File: config.mk
export PLATFORM = ihp-sg13g2
export DESIGN_NAME = nibble_assembler
export DESIGN_NICKNAME = d
export VERILOG_FILES = /design/src/rtl/hash_pkg.sv /design/src/rtl/nibble_word_reg.sv /design/src/rtl/nibble_assembler.sv
export SDC_FILE = /design/constraint.sdc
export NUM_CORES = 1
export LEC_CHECK = 0
export ABC_AREA = 0
export BUFFER_PORTS_ARGS = -buffer_cell sg13g2_buf_4
export CORE_MARGIN = 20
export CORE_UTILIZATION = 55
export CTS_CLUSTER_SIZE = 7
export DETAILED_ROUTE_END_ITERATION = 8
export GPL_TIMING_DRIVEN = 0
export PLACE_DENSITY = 0.81
export SYNTH_ARGS = -nofsm -noshare
export SYNTH_HDL_FRONTEND = slang
export SYNTH_SLANG_ARGS = --single-unit
File: constraint.sdc
create_clock -name clk -period 1.4 [get_ports clk]
set_input_delay 0.14 -clock clk [delete_from_list [all_inputs] [get_ports clk]]
set_output_delay 0.14 -clock clk [all_outputs]
set_load 0.1 [all_outputs]
File: src/rtl/hash_pkg.sv
`default_nettype none
// ============================================================================
// Module   : hash_pkg
// Purpose  : Shared widths, nibble/word types and a counter-width helper for
//            the hash nibble link blocks.
// Revision : 1.0  initial release
// ============================================================================
package hash_pkg;

  localparam int NIB_W         = 4;
  localparam int WORD_W        = 32;
  localparam int NIBS_PER_WORD = 8;
  localparam int NIB_CNT_W     = $clog2(NIBS_PER_WORD);

  typedef logic [NIB_W-1:0]     nibble_t;
  typedef logic [WORD_W-1:0]    hash_word_t;
  typedef logic [NIB_CNT_W-1:0] nib_cnt_t;

  // Counter width that never collapses to zero bits for a single-entry count.
  function automatic int cnt_width(input int n);
    return (n > 1) ? $clog2(n) : 1;
  endfunction

endpackage
`default_nettype wire

File: src/rtl/nibble_word_reg.sv
`default_nettype none
// ============================================================================
// Module   : nibble_word_reg
// Purpose  : Single-entry valid/ready output register for assembled words.
//            Holds data/last stable while stalled; a load in the same cycle
//            as a drain replaces the old word without a bubble.
// Revision : 1.0  initial release
// ============================================================================
module nibble_word_reg
  import hash_pkg::*;
(
  input  logic       clk,
  input  logic       rst_n,
  input  logic       load_i,
  input  hash_word_t data_i,
  input  logic       last_i,
  input  logic       ready_i,
  output logic       valid_o,
  output hash_word_t data_o,
  output logic       last_o
);

  logic       valid_q;
  hash_word_t data_q;
  logic       last_q;

  // Load wins over drain so a simultaneous drain+load keeps valid asserted.
  always_ff @(posedge clk or negedge rst_n) begin
    if (!rst_n) begin
      valid_q <= 1'b0;
      data_q  <= '0;
      last_q  <= 1'b0;
    end else if (load_i) begin
      valid_q <= 1'b1;
      data_q  <= data_i;
      last_q  <= last_i;
    end else if (ready_i) begin
      valid_q <= 1'b0;
    end
  end

  assign valid_o = valid_q;
  assign data_o  = data_q;
  assign last_o  = last_q;

endmodule
`default_nettype wire

File: src/rtl/nibble_assembler.sv
`default_nettype none
// ============================================================================
// Module   : nibble_assembler
// Purpose  : Rebuilds 32-bit words from a least-significant-nibble-first
//            stream and frames NWORDS words per digest, flagging framing
//            violations with a one-cycle frame_err pulse.
// Revision : 1.0  initial release
// ============================================================================
module nibble_assembler
  import hash_pkg::*;
#(
  parameter int NWORDS = 8,
  parameter int CNT_W  = cnt_width(NWORDS)
) (
  input  logic              clk,
  input  logic              rst_n,
  input  logic              nib_valid,
  output logic              nib_ready,
  input  logic [NIB_W-1:0]  nib_data,
  input  logic              nib_last,
  output logic              word_valid,
  input  logic              word_ready,
  output logic [WORD_W-1:0] word_data,
  output logic              word_last,
  output logic              frame_err
);

  localparam logic [CNT_W-1:0] LAST_WORD = CNT_W'(NWORDS - 1);
  localparam nib_cnt_t         LAST_NIB  = nib_cnt_t'(NIBS_PER_WORD - 1);
  // Only the first seven nibbles need storing; the eighth is taken straight
  // from the input when the word is loaded into the output register.
  localparam int               SR_W      = WORD_W - NIB_W;

  nib_cnt_t         nib_cnt_q, nib_cnt_d;
  logic [CNT_W-1:0] word_cnt_q, word_cnt_d;
  logic [SR_W-1:0]  sr_q, sr_d;
  logic             frame_err_q, frame_err_d;

  logic       accept;
  logic       at_last_nib;
  logic       at_last_word;
  logic       at_final;
  logic       word_load;
  logic       load_last;
  hash_word_t load_data;

  assign at_last_nib  = (nib_cnt_q == LAST_NIB);
  assign at_last_word = (word_cnt_q == LAST_WORD);
  assign at_final     = at_last_nib && at_last_word;

  // The 8th nibble may only enter when the output slot is free or draining.
  assign nib_ready = !at_last_nib || !word_valid || word_ready;
  assign accept    = nib_valid && nib_ready;

  assign word_load = accept && at_last_nib;
  assign load_data = {nib_data, sr_q};
  // Any word that ends the frame, correctly or not, is marked last.
  assign load_last = at_last_word || nib_last;

  // Next-state for counters, nibble shift register and framing error flag.
  always_comb begin
    nib_cnt_d   = nib_cnt_q;
    word_cnt_d  = word_cnt_q;
    sr_d        = sr_q;
    frame_err_d = 1'b0;
    if (accept) begin
      sr_d        = {nib_data, sr_q[SR_W-1:NIB_W]};
      frame_err_d = nib_last ^ at_final;
      if (nib_last || at_final) begin
        nib_cnt_d  = '0;
        word_cnt_d = '0;
      end else if (at_last_nib) begin
        nib_cnt_d  = '0;
        word_cnt_d = word_cnt_q + CNT_W'(1);
      end else begin
        nib_cnt_d  = nib_cnt_q + nib_cnt_t'(1);
      end
    end
  end

  // State registers with asynchronous clear.
  always_ff @(posedge clk or negedge rst_n) begin
    if (!rst_n) begin
      nib_cnt_q   <= '0;
      word_cnt_q  <= '0;
      sr_q        <= '0;
      frame_err_q <= 1'b0;
    end else begin
      nib_cnt_q   <= nib_cnt_d;
      word_cnt_q  <= word_cnt_d;
      sr_q        <= sr_d;
      frame_err_q <= frame_err_d;
    end
  end

  assign frame_err = frame_err_q;

  nibble_word_reg u_word_reg (
    .clk     (clk),
    .rst_n   (rst_n),
    .load_i  (word_load),
    .data_i  (load_data),
    .last_i  (load_last),
    .ready_i (word_ready),
    .valid_o (word_valid),
    .data_o  (word_data),
    .last_o  (word_last)
  );

endmodule
`default_nettype wire

# == After elaboration in Yosys (flattened, before gate mapping) ==
# Cells that the tools add are included.
# word_totals
register_bits,69
input_bits,9
out_inout_bits,36
wordCells,31
# classes
addsub,2
eq_ne,2
mux,7
n_bitwise,1
reduce_logical,12
# op_table
op,n
3-bit two-way mux,4
3-bit by 1-bit adder with 3-bit output (second input constant),2
3-bit == test (second input constant),2
1-bit logical OR,4
2-bit nonzero test,2
1-bit logical AND,3
1-bit two-way mux,3
1-bit zero test,2
2-bit AND reduction,1
1-bit bitwise XOR,1

# == Depth between registers and ports, before layout ==
# Gate-level depths: netlist of run 1.
# logic_depth
ltp_word,7
mapped_depth,6
depth_no_buf,4

# == Cells and area by module ==
# From an unflattened synthesis of run 1, not the netlist that was laid out.
# unflattened
cells_unflattened,181
hier_area_um2,5234.5
# by_module_without_submodules
module,n_inst,cells_each,area_per_inst_um2,seq_area_each_um2
nibble_assembler,1,108,2763.3,1714.6
nibble_word_reg,1,73,2471.2,1665.6

# == Worst setup path before layout of run 1 ==
# No wires, ideal clock.
# synth_timing
path_type,reg2out
startpoint,reg u_word_reg.valid_q (netlist: u_word_reg.valid_o)
endpoint,out nib_ready
arrival_time_ns,1.198
path_slack_ns,0.062
stages_incl_launch_ff,3
cell_sequence,dfrbpq_1 nor2b_1 nand2_1
# synth_via
elab_chain_cells,3
# synth_rtl
element,line_no,text
"start, declared",nibble_word_reg.sv:23,logic valid_q;
"start signal, assigned",nibble_word_reg.sv:30,valid_q <= 1'b0;
"start signal, assigned",nibble_word_reg.sv:34,valid_q <= 1'b1;
"start signal, assigned",nibble_word_reg.sv:38,valid_q <= 1'b0;
1-bit zero test,nibble_assembler.sv:52,assign nib_ready = !at_last_nib || !word_valid || word_ready;
1-bit logical OR (2 in a row),nibble_assembler.sv:52,
"end, declared",nibble_assembler.sv:18,"output logic nib_ready,"
# No other way between the ends.

# == Worst setup path after layout of run 1 ==
# layout_timing
startpoint,reg nib_cnt_q[1]
endpoint,reg u_word_reg.data_q[6] (netlist: u_word_reg.data_o[6])
# layout_via
elab_chain_cells,6
# layout_rtl
element,line_no,text
"start, declared",nibble_assembler.sv:34,"nib_cnt_t nib_cnt_q, nib_cnt_d;"
"start signal, assigned",nibble_assembler.sv:89,nib_cnt_q <= nib_cnt_d;
3-bit == test (*),nibble_assembler.sv:47,assign at_last_nib = (nib_cnt_q == LAST_NIB);
1-bit zero test,nibble_assembler.sv:52,
1-bit logical OR (2 in a row),nibble_assembler.sv:52,
1-bit logical AND,nibble_assembler.sv:53,assign accept = nib_valid && nib_ready;
1-bit logical AND (*),nibble_assembler.sv:55,assign word_load = accept && at_last_nib;
"end signal, assigned",nibble_word_reg.sv:35,data_q <= data_i;
"end, declared",nibble_word_reg.sv:24,hash_word_t data_q;
# Every way passes the cells marked *; elsewhere a longest branch is shown, timed or not.
# A chain may end at the register's enable or synchronous reset.

==> impl_metrics.yaml, run 1 <==
drt:
  wl_per_cell_um: 27.89
  route.metal3.wl_um: 3470
  viasPerCell: 5.949
  drt-initial-drc-count: 60
  vias: 1642
  dr.pass1.iters: 4
  drc: 0
  route.metal4.wl_um: 143
  drt-metal2-wl_um: 4072
  drtAntennaViolNets: 0
  wl_um: 7699
clock_network:
  root_buffer: "buf_4"
  clockBufferDepth: 2
  clk_pin_slew_worst_paths_ns: 0.03
  clkLatencyLatePin_ns: 0.33
  htree_levels: 4
  cts-resized-gates: 0
  cts_tree: "built"
  cts_buffers: 17
  clock_sink_count: 69
yosys:
  synth-warning-count: 1
  synth_cell_types: 22
  seq_area_frac_synth: 0.6668
  synth_area_mm2: 0.005069
  synth_seq_cells: 69
  syn_area_per_cell_um2: 28.16
  syn-num-nets: 189
  postSynthCellCount: 180
worst_setup_path:
  start_kind: "register"
  path_cells: "and3_1, nand3_1, buf_2, buf_4, buf_1, mux2_1"
  worstRegToRegCells: 6
  r2r_start: "nib_cnt_q[1]$_DFFE_PN0P_"
  critical_path_class: "register to register"
  ff2ff_setup_slack_ns: 0.12
  crit_slowest_cell: "dfrbpq_1"
  crit_path_start: "nib_cnt_q[1]$_DFFE_PN0P_"
  crit_end: "u_word_reg.data_o[6]$_DFFE_PN0P_"
  slowest_delay_ns: 0.23
  reg2reg_to: "u_word_reg.data_o[6]$_DFFE_PN0P_"
  worstPathArrival_ns: 1.49
  worst-path-max-fanout: 8
  crit_required_ns: 1.61
  cp-end-kind: "register"
timing:
  finalHoldViolations: 0
  period_share: 0.9174
  drv_fanout: 1
  min_period_ns: 1.284
  setup_viol: 0
  rsz0062_at_grt: "false"
  fmax_mhz: 778.6
  fin_skew_ns: 0.003609
  slew_violations: 0
  tightest_slew_ns: 0.2342
  fin_ws_ns: 0.1156
  slew-limit-headroom: 0.9066
  holdWs_ns: 0.04483
worst_hold_path:
  hold_class: "input port to register"
layout:
  fin_cells: 276
  num_antenna_cells: 0
  syn2layout_area_growth_pct: 26.02
  final_nets: 276
  final_cell_area_mm2: 0.006389
  drive_above_1_share: 0.2609
global_route:
  grt_pass1_wl_um: 12050
  grt_max_degree: 17
  track_usage: 0.06225
  grt_use_metal4: 0
  grtUsagemetal3: 0.1011
  grt_pass1_vias: 1777
  antenna_found_initial: 0
  busiest_layer: "Metal2"
  grt-ovfl-total: 0
  use_metal2: 0.1540
place:
  dp_cells: 241
  hpwl_um: 5589
  gp_congestion: 0.5038
  dp_slack_ns: -0.02905
  dpl-instance-area_mm2: 0.005831
  port_buffers: 44
run_status:
  outcome: "complete, but fails checks"
  violations: "max-fanout violations"
pwr:
  leakagePower_uw: 0.2026
  irDropWorstVdd_v: 0.007621
  p_total_uw: 6084
  powerDensity_mw_per_mm2: 952.3
floorplan:
  tap-cell-count: 0
  die_h_um: 136.0
  die_w_um: 136.0
  dieArea_mm2: 0.01850
  initial_utilization: 0.5850
  io_pins: 45
  core.rowCount: 24
  core_mm2: 0.008666
job:
  drv_cap: 0
-- state kept, by name (all words and copies together), names as in the netlist --
register,flops
frame_err,1
nib_cnt_q,3
sr_q,28
u_word_reg.valid_o,1
u_word_reg.data_o,32
u_word_reg.last_o,1
word_cnt_q,3
-- cells in the final DEF (no fill, tap or decap) --
| cell | n |
|---|---|
| xnor2_1 | 1 |
| nand2b_1 | 1 |
| nor3_1 | 3 |
| buf_8 | 17 |
| buf_2 | 1 |
| nor2_1 | 1 |
| buf_16 | 3 |
| o21ai_1 | 8 |
| and3_1 | 1 |
| buf_4 | 48 |
| nor4_1 | 1 |
| dfrbpq_1 | 69 |
| mux2_1 | 57 |
| inv_1 | 15 |
| mux2_2 | 3 |
| nand3_1 | 4 |
| buf_1 | 18 |
| a21oi_1 | 7 |
| a21o_1 | 1 |
| nor2b_1 | 3 |
| dlygate4sd3_1 | 6 |
| nand2_1 | 5 |
| a22oi_1 | 2 |
| and2_1 | 1 |
-- cell type report --
cell class / count / area, µm²
buffer: 8 / 212.3
clock buffer: 17 / 391.9
clock inverter: 11 / 59.88
fill: 339 / 2277
inverter: 4 / 21.77
multi-input combinational: 99 / 1455
sequential: 69 / 3380
timing repair buffer: 68 / 867.3
-- layer usage --
layer,vias up,share of wire
Metal5,-,0.0017
Metal4,3,0.019
Metal3,27,0.45
Metal2,732,0.53
Metal1,880,-
-- what timing repair did --
action | CTS | global route
hold endpoints to repair | 5 | 3
hold buffers | 4 | 2
setup endpoints to repair | 21 | 0
setup buffers | 1 | 0
-- synthesized netlist by cell type --
library cell / instances / area (µm²)
dfrbpq_1: 69 / 3380
mux2_1: 57 / 1034
o21ai_1: 8 / 72.58
a21oi_1: 7 / 63.50
nand2_1: 5 / 36.29
inv_1: 4 / 21.77
nand3_1: 4 / 36.29
buf_16: 3 / 136.1
buf_4: 3 / 43.55
mux2_2: 3 / 59.88
nor2b_1: 3 / 27.22
nor3_1: 3 / 27.22
a22oi_1: 2 / 21.70
a21o_1: 1 / 12.70
and2_1: 1 / 9.072
and3_1: 1 / 12.70
buf_2: 1 / 9.072
buf_8: 1 / 23.59
nand2b_1: 1 / 9.072
nor2_1: 1 / 7.258
nor4_1: 1 / 10.89
xnor2_1: 1 / 14.52
-- cell families (layout without fill, tap and decap cells) --
family / after synthesis / after routing / share of synthesized area
XOR/XNOR: 1 / 1 / 0.002863
multiplexers: 60 / 60 / 0.2158
flip-flops: 69 / 69 / 0.6668
AO/OA/AOI/OAI: 18 / 18 / 0.03363
buffers and inverters: 12 / 108 / 0.04617
AND/OR/NAND/NOR: 20 / 20 / 0.03472
-- through the flow --
stage,utilization,setup TNS [ns]
finish,0.7372,0
global route,0.7372,0
CTS,0.7335,0
detailed placement,0.6729,-0.3415
global placement,0.6587,0
floorplan,-,0
-- where the power goes --
part	total [µW]	internal, µW	switching (µW)
Clock	1420	883	534
Sequential	3380	3210	172
Combinational	1280	441	841
Total	6080	4540	1550
-- how the worst min path moves through the flow --
stage | from | endpoint | cells past startpoint
floorplan | nib_last | nib_cnt_q[1]$_DFFE_PN0P_ | 1
global placement | u_word_reg.last_o$_DFFE_PN0P_ | u_word_reg.last_o$_DFFE_PN0P_ | 2
detailed placement | u_word_reg.last_o$_DFFE_PN0P_ | u_word_reg.last_o$_DFFE_PN0P_ | 2
CTS | nib_data[1] | sr_q[25]$_DFFE_PN0P_ | 2
global route | word_ready | u_word_reg.valid_o$_DFFE_PN0P_ | 3
finish | word_ready | u_word_reg.valid_o$_DFFE_PN0P_ | 3
-- worst max-delay path, delay by kind of cell, from the launching register on --
kind | cells | cell delay, ns
buffers and inverters | 3 | 0.44
multiplexers | 1 | 0.18
flip-flops | 1 | 0.23
AND/OR/NAND/NOR | 2 | 0.31
No activity file was read; power rests on OpenSTA's default activity.
==> run 2, diff against run 1 <==
--- a/config.mk
+++ b/config.mk
@@ -12,7 +12,7 @@
 export CTS_CLUSTER_SIZE = 7
 export DETAILED_ROUTE_END_ITERATION = 8
 export GPL_TIMING_DRIVEN = 0
-export PLACE_DENSITY = 0.81
+export PLACE_DENSITY_LB_ADDON = 0.12
 export SYNTH_ARGS = -nofsm -noshare
 export SYNTH_HDL_FRONTEND = slang
 export SYNTH_SLANG_ARGS = --single-unit
==> run 2 against run 1 <==
Against the previous run: the flow still finishes with violations (max-fanout violations); worst setup slack got worse by 0.016 ns; clock-buffer cell count did not move; largest power group unchanged; worst hold slack got worse by 0.026 ns; design area fell by 0.14%; die area did not move; critical endpoint is now sr_q[21]$_DFFE_PN0P_; core utilization fell by 0.10 points; final cell count did not move; sequential share of layout area rose by 0.075 points; routed wire length rose by 2.7%; power barely moved; sequential power barely moved; largest cell class unchanged; via count rose by 1.3%.
==> impl_metrics.yaml, run 2 (synthesis gave the netlist of run 1 again) <==
run_status:
  outcome: "complete, but fails checks"
  violations: "max-fanout violations"
floorplan:
  dieArea_mm2: 0.01850
  die_w_um: 136.0
  tap-cell-count: 0
  core.rowCount: 24
  die_h_um: 136.0
  core_mm2: 0.008666
  io_pins: 45
  initial_utilization: 0.5850
job:
  drv_cap: 0
drt:
  drt-initial-drc-count: 68
  viasPerCell: 6.025
  drtAntennaViolNets: 0
  vias: 1663
  drc: 0
  dr.pass1.iters: 4
  wl_um: 7904
  wl_per_cell_um: 28.64
pwr:
  switching_share: 0.2545
  irDropWorstVdd_v: 0.01442
  p_int_uw: 4534
  powerDensity_mw_per_mm2: 953.4
  netSwitchingPower_uw: 1548
  pwr-share-clk: 0.233
  leakagePower_uw: 0.2023
  seqPwrFrac: 0.556
  combPwrFrac: 0.211
layout:
  final_cell_mix: "dfrbpq_1 (69), mux2_1 (57), buf_4 (48), buf_1 (19), buf_8 (17)"
  final_nets: 276
  num_antenna_cells: 0
  fin_cells: 276
  postLayoutCoreUtil: 0.7362
  largest_reg_flops: 32
  syn2layout_area_growth_pct: 25.84
  final_cell_area_mm2: 0.006379
  drive_above_1_share: 0.2609
  mostFrequentLayoutCell: "dfrbpq_1"
  n_fill_cell: 335
worst_hold_path:
  hold_class: "input port to register"
timing:
  tns_ns: 0
  slew_violations: 0
  drv_fanout: 1
  min_period_ns: 1.301
  rsz0062_at_grt: "false"
  slew-limit-headroom: 0.9001
  setup_viol: 0
  fin_skew_ns: 0.003316
  finalHoldViolations: 0
  fin_ws_ns: 0.09950
  fmax_mhz: 768.9
  period_share: 0.9289
  tightest_slew_ns: 0.2506
global_route:
  grt_use_metal4: 0
  grt_pass1_wl_um: 12630
  grt_max_degree: 17
  grt_pass1_vias: 1829
  antenna_found_initial: 0
  grt-ovfl-total: 0
  track_usage: 0.06466
  use_metal2: 0.1708
  grtUsagemetal3: 0.09682
  busiest_layer: "Metal2"
worst_setup_path:
  worstPathArrival_ns: 1.51
  worst-path-max-fanout: 8
  crit_required_ns: 1.61
  cp-end-kind: "register"
  critical_path_class: "register to register"
  start_kind: "register"
place:
  hpwl_um: 5955
  dp_slack_ns: -0.03859
  dpl-instance-area_mm2: 0.005839
  dp_cells: 242
  port_buffers: 44
  gp_congestion: 0.5015
clock_network:
  clock_sink_count: 69
  htree_levels: 4
  root_buffer: "buf_4"
  cts-resized-gates: 0
  cts_tree: "built"
  clockBufferDepth: 2
  cts_buffers: 17
  clk_pin_slew_worst_paths_ns: 0.03
  clkLatencyLatePin_ns: 0.33
-- run 2: metal layers --
metal   vias to the layer above  wire [µm]
Metal1                      878          -
Metal2                      770       4396
Metal3                       15       3418
Metal4                        0         89
Metal5                        -          0
-- run 2: worst paths after layout --
kind                       slack [ns]                                 to  depth (start not counted)                      from
max                               0.1               sr_q[21]$_DFFE_PN0P_                          6  nib_cnt_q[1]$_DFFE_PN0P_
min                              0.02  u_word_reg.data_o[31]$_DFFE_PN0P_                          2               nib_data[3]
max reg2reg                       0.1               sr_q[21]$_DFFE_PN0P_                          6  nib_cnt_q[1]$_DFFE_PN0P_
min reg2reg                      0.31           nib_cnt_q[2]$_DFFE_PN0P_                          2  nib_cnt_q[2]$_DFFE_PN0P_
max in group asynchronous        0.67                sr_q[3]$_DFFE_PN0P_                          4                     rst_n
min in group asynchronous        0.12  u_word_reg.data_o[23]$_DFFE_PN0P_                          2                     rst_n
-- run 2: metrics by stage --
step                total power [µW]  hold slack, ns
floorplan                       4305          0.2214
global placement                4659          0.2779
detailed placement              4701          0.3029
CTS                             6132        0.006942
global route                    6268        0.002090
finish                          6082         0.01852
-- run 2: what timing repair did --
action / in CTS / in global routing
endpoints found under the hold margin: 8 / 0
hold buffers: 5 / 0
setup buffers: 1 / 0
endpoints found under the setup margin: 19 / 0
-- run 2: power by group through the flow --
| stage | sequential, µW | combinational [µW] | clock [µW] |
|---|---|---|---|
| floorplan | 4040 | 267 | 0 |
| global placement | 3390 | 1270 | 0 |
| detailed placement | 3410 | 1290 | 0 |
| CTS | 3390 | 1300 | 1440 |
| global route | 3410 | 1340 | 1520 |
| finish | 3380 | 1290 | 1420 |
-- run 2: area by class of cell --
cell class | instances | area, µm² | area share
clock inverters | 11 | 59.88 | 0.009386
plain buffers | 8 | 212.3 | 0.03328
inverters | 4 | 21.77 | 0.003413
clock buffers | 17 | 391.9 | 0.06143
multi-input cells | 99 | 1455 | 0.2281
repair buffers | 68 | 858.2 | 0.1345
flip-flops and latches | 69 | 3380 | 0.5299
-- run 2: worst max-delay path, cell delays in order, from the launching register on --
cell and delay, ns:
dfrbpq_1 0.23, nand3_1 0.14, o21ai_1 0.16, buf_8 0.14, buf_16 0.08, buf_1 0.22
mux2_1 0.22
==> run 3, diff against run 2 <==
--- a/config.mk
+++ b/config.mk
@@ -8,7 +8,7 @@
 export ABC_AREA = 0
 export BUFFER_PORTS_ARGS = -buffer_cell sg13g2_buf_4
 export CORE_MARGIN = 20
-export CORE_UTILIZATION = 55
+export CORE_UTILIZATION = 60
 export CTS_CLUSTER_SIZE = 7
 export DETAILED_ROUTE_END_ITERATION = 8
 export GPL_TIMING_DRIVEN = 0
==> constraint.sdc (replaced) <==
create_clock -name clk -period 1.57 [get_ports clk]
set_input_delay 0.157 -clock clk [delete_from_list [all_inputs] [get_ports clk]]
set_output_delay 0.157 -clock clk [all_outputs]
set_load 0.1 [all_outputs]
==> run 3 against run 2 <==
Against the previous run: the run still ends with max-fanout violations unresolved; clock-buffer cell count is the same; routed wire length shrank 1.6%; sequential share of layout area grew 0.56 points; first-iteration DRC count grew 53%; highest routed layer unchanged.
==> impl_metrics.yaml, run 3 (synthesis gave the netlist of run 1 again) <==
run_status:
  outcome: "complete, but fails checks"
  violations: "max-fanout violations"
clock_network:
  root_buffer: "buf_4"
  clock_sink_count: 69
  cts-resized-gates: 0
  cts_tree: "built"
  clockBufferDepth: 2
  clkLatencyLatePin_ns: 0.33
  clk_pin_slew_worst_paths_ns: 0.03
  htree_levels: 4
  cts_buffers: 17
drt:
  wl_um: 7776
  drt-initial-drc-count: 104
  drtAntennaViolNets: 0
  viasPerCell: 6.198
  dr.pass1.iters: 4
  wl_per_cell_um: 28.48
  vias: 1692
  drc: 0
floorplan:
  dieArea_mm2: 0.01740
  core_mm2: 0.007971
  die_h_um: 131.9
  io_pins: 45
  initial_utilization: 0.6360
  core.rowCount: 23
  tap-cell-count: 0
  die_w_um: 131.9
pwr:
  pwr-share-clk: 0.233
  p_int_uw: 4038
  irDropWorstVdd_v: 0.005676
  leakagePower_uw: 0.1594
  combPwrFrac: 0.210
  netSwitchingPower_uw: 1382
  seqPwrFrac: 0.557
  switching_share: 0.2550
  powerDensity_mw_per_mm2: 858.6
layout:
  n_fill_cell: 298
  syn2layout_area_growth_pct: 24.52
  mostFrequentLayoutCell: "dfrbpq_1"
  drive_above_1_share: 0.2637
  final_nets: 273
  num_antenna_cells: 0
  final_cell_mix: "dfrbpq_1 (69), mux2_1 (57), buf_4 (48), buf_1 (21), buf_8 (17)"
  largest_reg_flops: 32
worst_setup_path:
  critical_path_class: "register to register"
  worstPathArrival_ns: 1.60
  worst-path-max-fanout: 8
  critical-path-top-delay-family: "buffers and inverters"
  ff2ff_setup_slack_ns: 0.18
  crit_required_ns: 1.78
  worstRegToRegCells: 6
  crit_slowest_cell: "dfrbpq_1"
  cp-end-kind: "register"
  path_cells: "nand3_1, o21ai_1, buf_8, buf_16, buf_1, mux2_1"
  start_kind: "register"
  slowest_delay_ns: 0.23
  path_buf_inv: 3
  reg2reg_to: "sr_q[19]$_DFFE_PN0P_"
  crit_path_start: "nib_cnt_q[1]$_DFFE_PN0P_"
  r2r_start: "nib_cnt_q[1]$_DFFE_PN0P_"
global_route:
  antenna_found_initial: 0
  grt_max_degree: 17
  grt-ovfl-total: 0
  grt_pass1_wl_um: 12370
  track_usage: 0.06575
  grt_pass1_vias: 1796
worst_hold_path:
  hold_end: "word_cnt_q[0]$_DFFE_PN0P_"
  hold_class: "input port to register"
  holdPathStages: 2
  min_from: "nib_last"
timing:
  slew_violations: 0
  fmax_mhz: 718.4
  finalHoldViolations: 0
  setup_viol: 0
  min_period_ns: 1.392
  slew-limit-headroom: 0.8928
  holdWs_ns: 0.01379
  period_share: 0.8866
  tns_ns: 0
  tightest_slew_ns: 0.2689
  fin_skew_ns: 0.002254
  drv_fanout: 1
  rsz0062_at_grt: "false"
place:
  gp_congestion: 0.5103
  hpwl_um: 5885
  port_buffers: 44
job:
  drv_cap: 0
-- run 3: cell types whose count changed in the layout (fill, tap and decap cells not counted) --
cell           previous run  this run
buf_1                    19        21
dlygate4sd3_1             5         0
-- run 3: layout make-up --
type | instances | area [µm²] | share of cell area
Multi-Input combinational cell | 99 | 1455 | 0.2305
Clock inverter | 11 | 59.88 | 0.009485
Clock buffer | 17 | 391.9 | 0.06209
Sequential cell | 69 | 3380 | 0.5355
Inverter | 4 | 21.77 | 0.003449
Buffer | 8 | 212.3 | 0.03363
Timing Repair Buffer | 65 | 791.1 | 0.1253
-- run 3: metrics by stage --
step	instance area (µm²)	util	power (µW)	setup WS, ns	std cells
6_report	6312	0.7919	5420	0.1780	273
5_1_grt	6312	0.7919	5590	0.06318	273
4_1_cts	6291	0.7892	5463	0.1060	270
3_5_place_dp	5839	0.7325	4198	0.1327	242
3_3_place_gp	5708	0.7161	4156	0.4558	224
2_1_floorplan	5069	-	3839	0.2146	180
-- run 3: worst max-delay path by stage --
stage	to	slack [ns]	depth (start not counted)
finish	sr_q[19]$_DFFE_PN0P_	0.18	6
global route	sr_q[19]$_DFFE_PN0P_	0.06	6
CTS	sr_q[20]$_DFFE_PN0P_	0.11	6
detailed placement	sr_q[20]$_DFFE_PN0P_	0.13	6
global placement	sr_q[22]$_DFFE_PN0P_	0.46	5
floorplan	nib_ready	0.21	2
-- run 3: power groups by stage --
stage,Clock (µW),Sequential (µW),Combinational [µW]
3_5_place_dp,0,3050,1150
6_report,1260,3020,1140
4_1_cts,1280,3030,1150
5_1_grt,1350,3060,1180
3_3_place_gp,0,3030,1130
2_1_floorplan,0,3600,238
-- run 3: per-layer routing --
layer   global-route usage  wire length [µm]
Metal4                   0               125
Metal3             0.09602              3303
Metal5                   0                 0
Metal2              0.1774              4347
-- run 3: repair_timing --
item | CTS | global route
setup buffers | 0 | 3
setup endpoints to repair | 0 | 1
hold buffers | 0 | 0
